==> config.mk <==
export PLATFORM = asap7
export DESIGN_NAME = mdio_receiver
export DESIGN_NICKNAME = d
export VERILOG_FILES = /design/src/rtl/mdio_receiver.sv
export SDC_FILE = /design/constraint.sdc
export NUM_CORES = 1
export LEC_CHECK = 0
export ABC_AREA = 1
export BUFFER_PORTS_ARGS = -buffer_cell BUFx2_ASAP7_75t_R
export CORE_UTILIZATION = 46
export CORNER = TC
export DETAILED_ROUTE_END_ITERATION = 8
export GPL_ROUTABILITY_DRIVEN = 0
export GPL_TIMING_DRIVEN = 0
export PLACE_DENSITY = 0.69
export SYNTH_ARGS = -nofsm -noshare
export SYNTH_HDL_FRONTEND = slang
export SYNTH_SLANG_ARGS = --single-unit
==> constraint.sdc <==
# times in ps, capacitances in fF
create_clock -name clk -period 275 [get_ports clk]
set_input_delay 27.5 -clock clk [delete_from_list [all_inputs] [get_ports clk]]
set_output_delay 27.5 -clock clk [all_outputs]
set_load 1 [all_outputs]
==> src/rtl/mdio_receiver.sv <==
// Clause-22 MDIO slave: decodes master frames into register-file write/read strobes and returns read data serially.
// Latency: memory_rd 1 clk after the bit-14 mdc rise is seen, memory_wr 1 clk after bit 32; mdio_in updates 1 clk after mdc fall.
// Backpressure: none; the master paces everything through mdc, and the register file must answer one clk after memory_rd.
module mdio_receiver #(
    parameter logic [4:0] PHY_ADDR = 5'd0
) (
    input  logic        clk,
    input  logic        reset,
    input  logic        mdc,
    input  logic        mdio_oe,
    input  logic        mdio_out,
    output logic        mdio_in,
    output logic [4:0]  addr,
    output logic [15:0] wr_data,
    output logic        memory_wr,
    output logic        memory_rd,
    input  logic [15:0] rd_data,
    output logic        frame_err
);

    typedef enum logic [2:0] {
        IDLE,
        HEADER,
        WRITE_DATA,
        READ_TA,
        READ_DATA,
        SKIP
    } state_t;

    state_t      state;
    logic [5:0]  bit_cnt;
    logic [14:0] shreg;
    logic [15:0] shnext;
    logic [15:0] tx;
    logic        tx_load;
    logic        mdc_q;
    logic        mdc_rise;
    logic        mdc_fall;
    logic        phy_match;

    // mdc_q tracks mdc even in reset so leaving reset never fakes an edge
    always_ff @(posedge clk) begin
        mdc_q <= mdc;
    end

    assign mdc_rise  = mdc & ~mdc_q;
    assign mdc_fall  = ~mdc & mdc_q;
    assign shnext    = {shreg, mdio_out};
    // after 14 bits shnext[13:0] = ST, OP, PHYAD, REGAD
    assign phy_match = (shnext[9:5] == PHY_ADDR);

    always_ff @(posedge clk) begin
        if (!reset) begin
            state     <= IDLE;
            bit_cnt   <= 6'd0;
            shreg     <= 15'd0;
            tx        <= 16'd0;
            tx_load   <= 1'b0;
            mdio_in   <= 1'b0;
            addr      <= 5'd0;
            wr_data   <= 16'd0;
            memory_wr <= 1'b0;
            memory_rd <= 1'b0;
            frame_err <= 1'b0;
        end else begin
            memory_wr <= 1'b0;
            memory_rd <= 1'b0;
            frame_err <= 1'b0;
            tx_load   <= 1'b0;
            if (tx_load) begin
                tx <= rd_data;
            end

            case (state)
                IDLE: begin
                    mdio_in <= 1'b0;
                    if (mdc_rise && mdio_oe && !mdio_out) begin
                        state   <= HEADER;
                        bit_cnt <= 6'd1;
                        shreg   <= shnext[14:0];
                    end
                end

                HEADER: begin
                    if (mdc_rise) begin
                        if (!mdio_oe) begin
                            frame_err <= 1'b1;
                            state     <= IDLE;
                            bit_cnt   <= 6'd0;
                        end else begin
                            shreg   <= shnext[14:0];
                            bit_cnt <= bit_cnt + 6'd1;
                            if (bit_cnt == 6'd1 && !mdio_out) begin
                                frame_err <= 1'b1;
                                state     <= IDLE;
                                bit_cnt   <= 6'd0;
                            end else if (bit_cnt == 6'd13) begin
                                addr <= shnext[4:0];
                                if (phy_match && shnext[11:10] == 2'b10) begin
                                    memory_rd <= 1'b1;
                                    tx_load   <= 1'b1;
                                    state     <= READ_TA;
                                end else if (phy_match && shnext[11:10] == 2'b01) begin
                                    state <= WRITE_DATA;
                                end else begin
                                    state <= SKIP;
                                end
                            end
                        end
                    end
                end

                WRITE_DATA: begin
                    if (mdc_rise) begin
                        if (!mdio_oe) begin
                            frame_err <= 1'b1;
                            state     <= IDLE;
                            bit_cnt   <= 6'd0;
                        end else begin
                            shreg   <= shnext[14:0];
                            bit_cnt <= bit_cnt + 6'd1;
                            if (bit_cnt == 6'd31) begin
                                wr_data   <= shnext;
                                memory_wr <= 1'b1;
                                state     <= IDLE;
                                bit_cnt   <= 6'd0;
                            end
                        end
                    end
                end

                READ_TA: begin
                    mdio_in <= 1'b0;
                    if (mdc_rise) begin
                        bit_cnt <= bit_cnt + 6'd1;
                        if (bit_cnt == 6'd15) begin
                            state <= READ_DATA;
                        end
                    end
                end

                READ_DATA: begin
                    if (mdc_fall) begin
                        mdio_in <= tx[15];
                        tx      <= {tx[14:0], 1'b0};
                    end
                    if (mdc_rise) begin
                        bit_cnt <= bit_cnt + 6'd1;
                        if (bit_cnt == 6'd31) begin
                            mdio_in <= 1'b0;
                            state   <= IDLE;
                            bit_cnt <= 6'd0;
                        end
                    end
                end

                SKIP: begin
                    mdio_in <= 1'b0;
                    if (mdc_rise) begin
                        bit_cnt <= bit_cnt + 6'd1;
                        if (bit_cnt == 6'd31) begin
                            state   <= IDLE;
                            bit_cnt <= 6'd0;
                        end
                    end
                end

                default: begin
                    state   <= IDLE;
                    bit_cnt <= 6'd0;
                    mdio_in <= 1'b0;
                end
            endcase
        end
    end

endmodule

**After elaboration in Yosys (flattened, before gate mapping)**

Index checks and enable logic that the tools add are counted.
Widths: inputs -> output; s select.

- Register bits: 66
- Input bits: 21
- Output and inout port bits: 25
- Word-level logic and storage cells: 103

- $add $sub $neg: 1
- Equal/unequal tests: 20
- Muxes and demuxes: 43
- Bitwise gates (word level): 10
- Reduce and logical (&&, ||, !) cells: 18

Operators by type and width:

| cell | number |
|---|---|
| $mux 6 | 9 |
| $mux 16 | 3 |
| $mux 15 | 3 |
| $mux 3 | 13 |
| $pmux 15 s2 | 1 |
| $pmux 6 s5 | 1 |
| $pmux 3 s5 | 1 |
| $eq 6x4->1 const B | 2 |
| $reduce_and 4->1 | 3 |
| $mux 1 | 10 |
| $ne 2x2->1 const B | 5 |
| $reduce_and 5->1 | 2 |
| $not 1->1 | 8 |
| $reduce_and 7->1 | 1 |
| $add 6x1->6 const B | 1 |
| $eq 3x2->1 const B | 2 |
| $eq 3x3->1 const B | 2 |
| $eq 6x1->1 const B | 1 |
| $eq 6x5->1 const B | 1 |
| $ne 2x1->1 const B | 3 |
| $reduce_or 6->1 | 1 |
| $logic_and 1x1->1 | 5 |
| $logic_not 5->1 | 1 |
| $ne 4x4->1 const B | 1 |
| 9 further kinds | 12 |

**Depth between registers and ports, before layout**

Gate-level depths: netlist of the first run.

- Depth after elaboration: 9
- Depth in mapped cells: 10
- Gate-level depth less buffers: 10

**Worst setup path after synthesis of the first run**

Ideal clock, no wire load.

- Path kind: register -> register
- From: register state[0]
- To: register shreg[10]
- Setup time: 21.0 ps
- Arrival: 249.6 ps
- Data required time: 254.0 ps
- Path slack: 4.4 ps
- Cell stages (with the launch flop): 9
- Path buffers: 1
- Period minus slack after synthesis: 270.6 ps
- Cell sequence: DFFHQNx1 > INVx4 > NAND3x2 > NAND2x2 > INVx3 > AOI21x1 > BUFx6f > AO21x1 > AOI21x1

- Word-level cells in the longest chain between the ends: 4
- Elaborated cells between the ends (all ways): 10
- Classes of those cells: eq/ne (5); mux (1); reduce/logical (4)

Ends and longest elaborated chain:

| item | line | text |
|---|---|---|
| start, declared | 30 | `state_t state;` |
| start signal, assigned | 54 | `state <= IDLE;` |
| start signal, assigned | 78 | `state <= HEADER;` |
| start signal, assigned | 88 | `state <= IDLE;` |
| $eq 3x2->1 / $eq 3x1->1 (equally long branches) | 74 | `case (state)` |
| $reduce_or 2->1 (no line) | - |  |
| $ne 2x1->1 (no line) / $reduce_bool 2->1 (equally long branches) | - |  |
| $reduce_and 4->1 (no line) | - |  |
| end signal, assigned | 80 | `shreg <= shnext[14:0];` |
| end signal, assigned | 91 | `shreg <= shnext[14:0];` |
| end signal, assigned | 120 | `shreg <= shnext[14:0];` |
| end, declared | 32 | `logic [14:0] shreg;` |

Several ways; a longest one is shown, not always the timed one.
A chain may end at the register's enable or synchronous reset.

**Worst setup path after layout of the first run**

- From: register bit_cnt[0]
- To: register state[0]

- Word-level cells in the longest chain between the ends: 6
- Elaborated cells between the ends (all ways): 16
- Classes of those cells: eq/ne (6); mux (8); reduce/logical (2)

Ends and longest elaborated chain:

| item | line | text |
|---|---|---|
| start, declared | 31 | `logic [5:0] bit_cnt;` |
| start signal, assigned | 92 | `bit_cnt <= bit_cnt + 6'd1;` |
| start signal, assigned | 121 | `bit_cnt <= bit_cnt + 6'd1;` |
| start signal, assigned | 135 | `bit_cnt <= bit_cnt + 6'd1;` |
| $eq 6x1->1 | 93 | `if (bit_cnt == 6'd1 && !mdio_out) begin` |
| $logic_and 1x1->1 | 93 |  |
| $mux 3 | 93 |  |
| $mux 3 | 86 | `if (!mdio_oe) begin` |
| $mux 3 | 85 | `if (mdc_rise) begin` |
| $pmux 3 s5 | 74 |  |
| end signal, assigned | 78 |  |
| end signal, assigned | 88 |  |
| end signal, assigned | 95 | `state <= IDLE;` |

Several ways; a longest one is shown, not always the timed one. The select of a mux whose other input is x is not followed.

==> flow_metrics.tcl, run 1 <==
set metrics [dict create \
    start_util_pct 47.5 \
    drt_wl_total_um 846 \
    cts_tree "done" \
    p_int_mw 0.501 \
    grt_pass1_wl_mm 1.44 \
    avgSynthCellArea_sq_um 0.132 \
    grt_max_degree 11 \
    crit_arrival_ps 314 \
    synth-seq-cells 66 \
    grt_use_m4_pct 2.69 \
    cp.buffers_inverters 2 \
    layoutNonFillerInstCount 550 \
    syn-num-nets 410 \
    cp.depth 10 \
    start_kind "flop" \
    clkLatencyLatePin_ps 63 \
    wl_per_cell_um 1.54 \
    clk_pin_slew_ps 33 \
    crit_path_top_delay_cell "DFFHQNx1" \
    min_from "rd_data[8]" \
    dpl.hpwl_um 638 \
    p_sw_mw 0.284 \
    hold_depth 4 \
    holdPathEnd "tx[8]" \
    cp_max_fo 4 \
    p_per_area_nw_per_um2 13000 \
    yosysWarnings 1 \
    yosys-top-cells-area "DFFHQNx1 38%, AOI21x1 12%, NAND2x1 7.7%" \
    die_w_um 12.6 \
    r2r_cells 10 \
    synthTopCellsByCount "66 x DFFHQNx1, 58 x INVx1, 51 x AOI21x1" \
    status "finished, final reports clean" \
    setup_tns_ps 0 \
    min_period_ps 265 \
    synth_top_area_cell "DFFHQNx1" \
    syn_to_final_growth_pct 17.7 \
    p_comb_share_pct 34.7 \
    drive_gt1_share_pct 35.2 \
    drt-initial-drc-count 53 \
    grt-busiest-layer "M2" \
    ys.flop_type "DFFHQNx1" \
    timing.rr.start "bit_cnt[0]" \
    first_global_vias 3251 \
    clock_tree.buffer_depth 2 \
    pwr-share-seq_pct 43.6 \
    swShare_pct 36.2 \
    io_buffers 44 \
    clock_sinks 66 \
    cp_cell_sequence "INVx2 -> NAND2x1 -> NOR2x1 -> AOI21x1 -> NAND2x1 -> INVx2 -> NAND2x1 -> NAND2x1 -> NAND2x1 -> AOI21x1" \
    vdd_drop_max_mv 5.21 \
    regToRegEndpoint "state[0]" \
    post_synth_instance_area_sq_um 51.3 \
    rrSetupSlack_ps 10 \
    via_per_inst 6.09 \
    worst_ep_required_time_ps 323 \
    setup_viol 0 \
    crit_type "reg -> reg" \
    grt_util_m2_pct 15.8 \
    slew_headroom_pct 79.0 \
    fp-row-count 38 \
    ios 46 \
    cp_top_family "simple AND/OR/NAND/NOR gates" \
    endpoint_kind "flop" \
    ant_nets 0 \
    firstDrtPassIters 3 \
    cts-root-buf "BUFx2" \
    finalNetCount 491 \
    leakagePower_nw 56.8 \
    dieArea_sq_um 158 \
    synth_cell_types 34 \
    postSynthCellCount 389 \
    finalHoldViolations 0 \
    critPathMostFrequentCell "NAND2x1" \
    num_antenna_cells 0 \
    p_total_mw 0.785 \
    maxSlewViolCount 0 \
    critical-path-max-stage-delay_ps 73 \
    grtUsagem3_pct 13.0 \
    cts_max_level 3 \
    drv_cap 0 \
    place_inst 509 \
    fp.dieH_um 12.6 \
    synth_most_common_cell "DFFHQNx1" \
    finClkSkew_ps 5.19 \
    fmaxAchievable_ghz 3.77 \
    clkPwrFrac_pct 21.7 \
    fin_crit_sh_pct 96.4 \
    numCtsBuffers 9 \
    track_usage_pct 6.84 \
    seq_area_frac_synth_pct 37.5 \
    async_flop_share_pct 0 \
    vias 3349 \
    overflow 0 \
    worst_pin_slew_ps 67.3 \
    hold_path.class "in -> reg" \
    core_sq_um 108 \
    synth_top_area_share_pct 37.5 \
    remaining_drc_errors 0 \
]
## cell usage in the layout, fill, tap and decap left out, types with 3 or more instances in the layout
| cell type | n |
|---|---|
| INVx4 | 3 |
| NAND3x2 | 3 |
| AO21x1 | 20 |
| OA21x2 | 16 |
| INVx2 | 4 |
| AOI21x1 | 51 |
| AND2x2 | 4 |
| OA211x2 | 15 |
| NAND2x1 | 44 |
| DFFHQNx1 | 64 |
| AOI211x1 | 15 |
| OAI21x1 | 11 |
| BUFx6f | 5 |
| INVx1 | 58 |
| NAND2x2 | 5 |
| NOR3x1 | 3 |
| NOR2x1 | 24 |
| AND3x1 | 6 |
| NAND3x1 | 6 |
| BUFx3 | 18 |
| BUFx2 | 73 |
| INVx3 | 3 |
| BUFx4f | 4 |
## cell families after synthesis
group / share of synthesized area, %
flops: 37.5
xor+xnor: 0.625
compound gates: 29.5
simple gates: 21.7
buf+inv: 10.7
## power groups by stage
stage,combinational [mW],clock (mW),sequential (mW)
floorplan,0.231,0,0.354
global placement,0.256,0,0.356
detailed placement,0.257,0,0.356
CTS,0.264,0.174,0.343
global route,0.285,0.182,0.345
finish,0.272,0.170,0.343
## metrics by stage
step                utilization [%]  hold slack, ps  setup slack, ps  area [sq um]
CTS                            54.9           0.191             3.62          59.3
global route                   55.9          0.0967           -0.486          60.4
finish                         55.9            4.93             9.94          60.4
global placement               52.5            39.3            -10.4          56.7
detailed placement             52.5            39.5            -11.8          56.7
floorplan                         -            16.9             4.38          51.3
## per-layer routing
layer,wire length [um],up-vias
M7,0,-
M6,0,0
M5,23,0
M4,48,33
M3,400,120
M2,373,1770
M1,-,1426
## repair_timing
item,4_1_cts,5_1_grt
setup buffers,8,8
resized for setup,3,2
pin swaps,1,3
hold endpoints to repair,9,5
hold buffers,5,5
setup endpoints to repair,36,30
## layout make-up
cell class | instances | area (sq um)
plain buffers | 20 | 2.25
flip-flops and latches | 66 | 19.3
clock buffers | 14 | 1.28
multi-input cells | 235 | 26.7
inverters | 68 | 3.28
well taps | 76 | 2.22
fillers | 566 | 47.6
clock inverters | 1 | 0.0729
repair buffers | 70 | 5.39
## state kept, by name, indices dropped and copies added (netlist names)
| register | count |
|---|---|
| tx | 16 |
| wr_data | 16 |
| shreg | 15 |
| bit_cnt | 6 |
| addr | 5 |
| state | 3 |
| frame_err | 1 |
| mdc_q | 1 |
| mdio_in | 1 |
| memory_wr | 1 |
| tx_load | 1 |
## worst max-delay path by stage
stage                     slack [ps]       start          to
final                             10  bit_cnt[0]    state[0]
after global routing            -0.5  bit_cnt[0]     addr[3]
after CTS                          4  bit_cnt[0]     addr[3]
after detailed placement         -12    state[0]    shreg[6]
after global placement           -10  bit_cnt[1]  wr_data[3]
after floorplan                    4    state[0]   shreg[10]
## worst register-to-register path: stages, from the launching register on
cell,delay [ps]
DFFHQNx1,73
INVx2,17
NAND2x1,15
NOR2x1,19
AOI21x1,33
NAND2x1,25
INVx2,18
NAND2x1,13
NAND2x1,16
NAND2x1,11
AOI21x1,12
No activity file was read; power rests on OpenSTA's default activity.
==> inputs of run 2 (changes only) <==
--- a/config.mk
+++ b/config.mk
@@ -7,12 +7,14 @@
 export LEC_CHECK = 0
 export ABC_AREA = 1
 export BUFFER_PORTS_ARGS = -buffer_cell BUFx2_ASAP7_75t_R
+export CORE_MARGIN = 1
 export CORE_UTILIZATION = 46
 export CORNER = TC
 export DETAILED_ROUTE_END_ITERATION = 8
 export GPL_ROUTABILITY_DRIVEN = 0
 export GPL_TIMING_DRIVEN = 0
 export PLACE_DENSITY = 0.69
+export SETUP_SLACK_MARGIN = 10.0
 export SYNTH_ARGS = -nofsm -noshare
 export SYNTH_HDL_FRONTEND = slang
 export SYNTH_SLANG_ARGS = --single-unit
==> run 2 against run 1 <==
Against the previous run: clock skew increased by 0.068 ps; combinational power increased by 17%; critical endpoint unchanged; total power increased by 5.6%; fmax increased by 0.65%; clock power about the same; via count increased by 3.3%; critical path depth increased by 1; count of clock-buffer cells in the layout increased by 1; setup slack improved by 1.7 ps; sequential power about the same; global-route usage increased by 0.30 points.
==> flow_metrics.tcl, run 2 (synthesis gave the netlist of run 1 again) <==
set metrics [dict create \
    via_per_inst 6.14 \
    crit_arrival_ps 312 \
    hold_path.class "in -> reg" \
    fmaxAchievable_ghz 3.80 \
    reg_top3 "tx (16), wr_data (16), shreg (15)" \
    dpl.hpwl_um 659 \
    place_inst 509 \
    grt_max_degree 11 \
    finalNetCount 504 \
    p_per_area_nw_per_um2 13300 \
    layoutNonFillerInstCount 564 \
    clkLatencyLatePin_ps 63 \
    drive_gt1_share_pct 38.5 \
    worst_ep_required_time_ps 324 \
    worst_pin_slew_ps 67.9 \
    maxSlewViolCount 0 \
    min_period_ps 263 \
    cts_max_level 3 \
    layout.cells.most_common "BUFx2" \
    num_antenna_cells 0 \
    track_usage_pct 7.14 \
    fp-row-count 38 \
    seqCellArea_sq_um 19.3 \
    die_w_um 12.6 \
    io_buffers 44 \
    slew_headroom_pct 78.8 \
    cp.buffers_inverters 4 \
    critical-path-max-stage-delay_ps 59 \
    final_cell_mix "72 x BUFx2, 64 x DFFHQNx1, 56 x INVx1" \
    setup_viol 0 \
    leakagePower_nw 59.7 \
    numCtsBuffers 9 \
    drt_wl_total_um 900 \
    fp.dieH_um 12.6 \
    vias 3461 \
    finClkSkew_ps 5.26 \
    cp_max_fo 4 \
    syn_to_final_growth_pct 21.2 \
    dieArea_sq_um 158 \
    clock_tree.buffer_depth 2 \
    start_util_pct 47.5 \
    crit_path_top_delay_cell "DFFHQNx1" \
    clk_pin_slew_ps 32 \
    fin_hold_ws_ps 5.48 \
    grt_pass1_wl_mm 1.50 \
    finalHoldViolations 0 \
    endpoint_kind "flop" \
    multi_input_area_sq_um 27.0 \
    cts-root-buf "BUFx2" \
    crit_type "reg -> reg" \
    drt-initial-drc-count 41 \
    start_kind "flop" \
    rsz0062_at_grt "yes" \
    overflow 0 \
    first_global_vias 3288 \
    cp_top_family "simple AND/OR/NAND/NOR gates" \
    status "finished, final reports clean" \
    vdd_drop_max_mv 5.33 \
    wl_per_cell_um 1.60 \
    setup_tns_ps 0 \
    fill_cells 572 \
    stdcell_area_sq_um 62.2 \
    firstDrtPassIters 3 \
    placed_area_sq_um 56.8 \
    cts_tree "done" \
    drv_cap 0 \
    clock_sinks 66 \
    ant_nets 0 \
    core_sq_um 108 \
    cp_cell_sequence "BUFx3 -> INVx3 -> NAND2x1 -> NOR2x1 -> AOI21x1 -> BUFx6f -> NAND3x2 -> INVx2 -> NOR2x2 -> NAND2x1 -> AOI21x1" \
    fin_crit_sh_pct 95.8 \
    ios 46 \
    remaining_drc_errors 0 \
]
-- run 2: cell count changes in the layout (fill, tap and decap cells not counted), moves of 2 or more --
cell and delta:
INVx1 -2, NOR2x2 +2, NAND3x1 -2, NOR2x1 -2, BUFx3 +13, NAND3x2 +2, BUFx6f +3
-- run 2: per-layer routing --
metal / wire [um] / track usage, %
M4: 71 / 2.61
M2: 363 / 16.4
M7: 0 / 0
M5: 25 / 2.14
M6: 0 / 0
M3: 439 / 13.8
-- run 2: cell type report --
class / count / share of cell area (%)
Tap cell: 76 / 3.56
Multi-Input combinational cell: 235 / 43.5
Clock inverter: 1 / 0.117
Timing Repair Buffer: 83 / 10.7
Inverter: 68 / 5.34
Sequential cell: 66 / 31.0
Buffer: 20 / 3.75
Clock buffer: 15 / 2.11
-- run 2: power breakdown --
group          switching [mW]  leakage [nW]  total (mW)  internal, mW
clock network          0.0972          1.48       0.170        0.0729
logic                   0.181          43.6       0.318         0.137
registers              0.0198          14.6       0.341         0.321
total                   0.298          59.7       0.829         0.531
-- run 2: worst reg2reg max path: stages (launching register included) --
cell and delay (ps):
DFFHQNx1 59, BUFx3 26, INVx3 10, NAND2x1 10, NOR2x1 19, AOI21x1 24, BUFx6f 26, NAND3x2 22
INVx2 14, NOR2x2 16, NAND2x1 12, AOI21x1 12
-- run 2: worst paths after layout --
kind / from / endpoint / slack, ps / cells after the start
max: bit_cnt[0] / state[0] / 12 / 11
min: rd_data[9] / tx[9] / 5 / 4
max reg2reg: bit_cnt[0] / state[0] / 12 / 11
min reg2reg: shreg[14] / shreg[14] / 52 / 1
-- run 2: metrics by stage --
| step | setup slack (ps) | total power [mW] | util (%) |
|---|---|---|---|
| floorplan | 12.0 | 0.586 | - |
| global placement | -11.1 | 0.612 | 52.5 |
| detailed placement | -14.1 | 0.615 | 52.5 |
| CTS | 10.5 | 0.794 | 56.0 |
| global route | -3.15 | 0.858 | 57.6 |
| finish | 11.6 | 0.829 | 57.6 |
-- run 2: timing repair --
action | 4_1_cts | 5_1_grt
hold buffers | 5 | 2
gates resized for setup | 8 | 9
cloned | 0 | 1
setup buffers | 18 | 13
hold endpoints to repair | 9 | 2
setup endpoints to repair | 45 | 49
pin swaps | 6 | 11
==> inputs of run 3 (changes only) <==
--- a/config.mk
+++ b/config.mk
@@ -6,14 +6,14 @@
 export NUM_CORES = 1
 export LEC_CHECK = 0
 export ABC_AREA = 1
-export BUFFER_PORTS_ARGS = -buffer_cell BUFx2_ASAP7_75t_R
 export CORE_MARGIN = 1
 export CORE_UTILIZATION = 46
 export CORNER = TC
 export DETAILED_ROUTE_END_ITERATION = 8
+export DONT_BUFFER_PORTS = 1
 export GPL_ROUTABILITY_DRIVEN = 0
 export GPL_TIMING_DRIVEN = 0
-export PLACE_DENSITY = 0.69
+export PLACE_DENSITY = 0.66
 export SETUP_SLACK_MARGIN = 10.0
 export SYNTH_ARGS = -nofsm -noshare
 export SYNTH_HDL_FRONTEND = slang
==> run 3 against run 2 <==
Against the previous run: utilization shrank 1.2 points; clock skew grew 1.3 ps; flip-flop and latch count is the same; setup slack lost 4.4 ps; non-clock buffer count shrank 16; die area is the same; total power shrank 0.34%; clock power grew 12%; combinational power shrank 7.5%; count of clock-buffer cells in the layout shrank 1.
==> flow_metrics.tcl, run 3 (synthesis gave the netlist of run 1 again) <==
set metrics [dict create \
    worst_pin_slew_ps 68.8 \
    overflow 0 \
    min_from "rd_data[3]" \
    crit_path_top_delay_cell "DFFHQNx2" \
    fmaxAchievable_ghz 3.73 \
    critical-path-max-stage-delay_ps 88 \
    firstDrtPassIters 2 \
    finalHoldViolations 0 \
    setup_tns_ps 0 \
    drv_cap 0 \
    start_kind "flop" \
    finClkSkew_ps 6.57 \
    cts_max_level 3 \
    cts_tree "done" \
    finalNetCount 488 \
    fill_cells 562 \
    io_buffers 0 \
    fin_crit_sh_pct 97.4 \
    first_global_vias 3193 \
    wl_m2_um 383 \
    track_usage_pct 7.11 \
    clock_tree.buffer_depth 2 \
    status "finished, final reports clean" \
    cp_top_family "buffers and inverters" \
    core_sq_um 108 \
    die_w_um 12.6 \
    cp.buffers_inverters 4 \
    remaining_drc_errors 0 \
    clock_sinks 66 \
    slew_headroom_pct 78.5 \
    clk_pin_slew_ps 35 \
    min_period_ps 268 \
    final_cell_mix "64 x DFFHQNx1, 58 x INVx1, 57 x BUFx2" \
    grt_pass1_wl_mm 1.49 \
    timing.rr.start "state[0]" \
    final_core_util_pct 56.4 \
    p_total_mw 0.826 \
    fp-row-count 38 \
    cp_cell_sequence "INVx4 -> NAND3x2 -> INVx1 -> AND4x1 -> BUFx3 -> INVx3 -> NAND2x1 -> AOI21x1" \
    vias 3373 \
    dr_wl_m3_um 424 \
    placed_area_sq_um 53.6 \
    endpoint_kind "flop" \
    cp_max_fo 6 \
    setup_viol 0 \
    cp-startpoint "state[0]" \
    cts-root-buf "BUFx2" \
    syn_to_final_growth_pct 18.7 \
    hold_path.class "in -> reg" \
    fp.dieH_um 12.6 \
    reg_top3 "tx (16), wr_data (16), shreg (15)" \
    grt_max_degree 12 \
    via_per_inst 6.16 \
    stdcell_area_sq_um 60.9 \
    worst_ep_required_time_ps 334 \
    ios 46 \
    clkLatencyLatePin_ps 65 \
    start_util_pct 47.5 \
    seqCellArea_sq_um 19.3 \
    numCtsBuffers 9 \
    crit_arrival_ps 327 \
    fin_hold_ws_ps 5.31 \
    drt-initial-drc-count 72 \
    dpl.hpwl_um 639 \
    vdd_drop_max_mv 5.33 \
    p_per_area_nw_per_um2 13600 \
    rsz0062_at_grt "yes" \
    maxSlewViolCount 0 \
    layout.cells.most_common "DFFHQNx1" \
    drt_wl_total_um 899 \
    ant_nets 0 \
    num_antenna_cells 0 \
    multi_input_area_sq_um 26.8 \
    drive_gt1_share_pct 35.6 \
    wl_per_cell_um 1.64 \
    dieArea_sq_um 158 \
    crit_type "reg -> reg" \
    leakagePower_nw 57.3 \
    dr_wl_m4_um 67 \
]
## run 3: report_power, final
part | internal [mW] | switching [mW]
clock | 0.0864 | 0.104
sequential | 0.321 | 0.0211
combinational | 0.124 | 0.170
total | 0.531 | 0.295
## run 3: per-stage QoR
| step | setup slack (ps) | std cells |
|---|---|---|
| floorplan | 12.0 | 389 |
| finish | 7.25 | 548 |
| detailed placement | -11.7 | 465 |
| global placement | -9.87 | 465 |
| global route | -0.271 | 548 |
| CTS | 10.2 | 522 |
## run 3: final timing paths
check,depth (start not counted),to,slack [ps]
max,8,addr[0],7
min,4,tx[3],5
min reg2reg,1,tx[14],50
max reg2reg,8,addr[0],7
## run 3: worst register-to-register path, stage by stage (launching register included)
cell and delay [ps]:
DFFHQNx2 88, INVx4 22, NAND3x2 17, INVx1 28, AND4x1 38, BUFx3 28
INVx3 17, NAND2x1 15, AOI21x1 10
## run 3: final cells by class
cell class / count / share of cell area [%]
multi-input combinational: 235 / 44.0
sequential: 66 / 31.6
timing repair buffer: 67 / 9.03
inverter: 68 / 5.36
buffer: 20 / 3.73
tap: 76 / 3.64
clock buffer: 14 / 2.32
clock inverter: 2 / 0.287
## run 3: repair_timing
item,in CTS,in global routing
endpoints found under the hold margin,28,13
setup buffers,15,11
pin swaps,3,0
setup endpoints to repair,44,51
hold buffers,26,13
gates cloned,0,2
resized for setup,3,11
## run 3: layer usage
| metal | track usage (%) | vias up | share of wire, % |
|---|---|---|---|
| M1 | - | 1421 | - |
| M2 | 16.7 | 1797 | 43 |
| M3 | 13.3 | 122 | 47 |
| M4 | 2.71 | 33 | 7.5 |
| M5 | 2.16 | 0 | 2.7 |
| M6 | 0 | 0 | 0 |
| M7 | 0 | - | 0 |
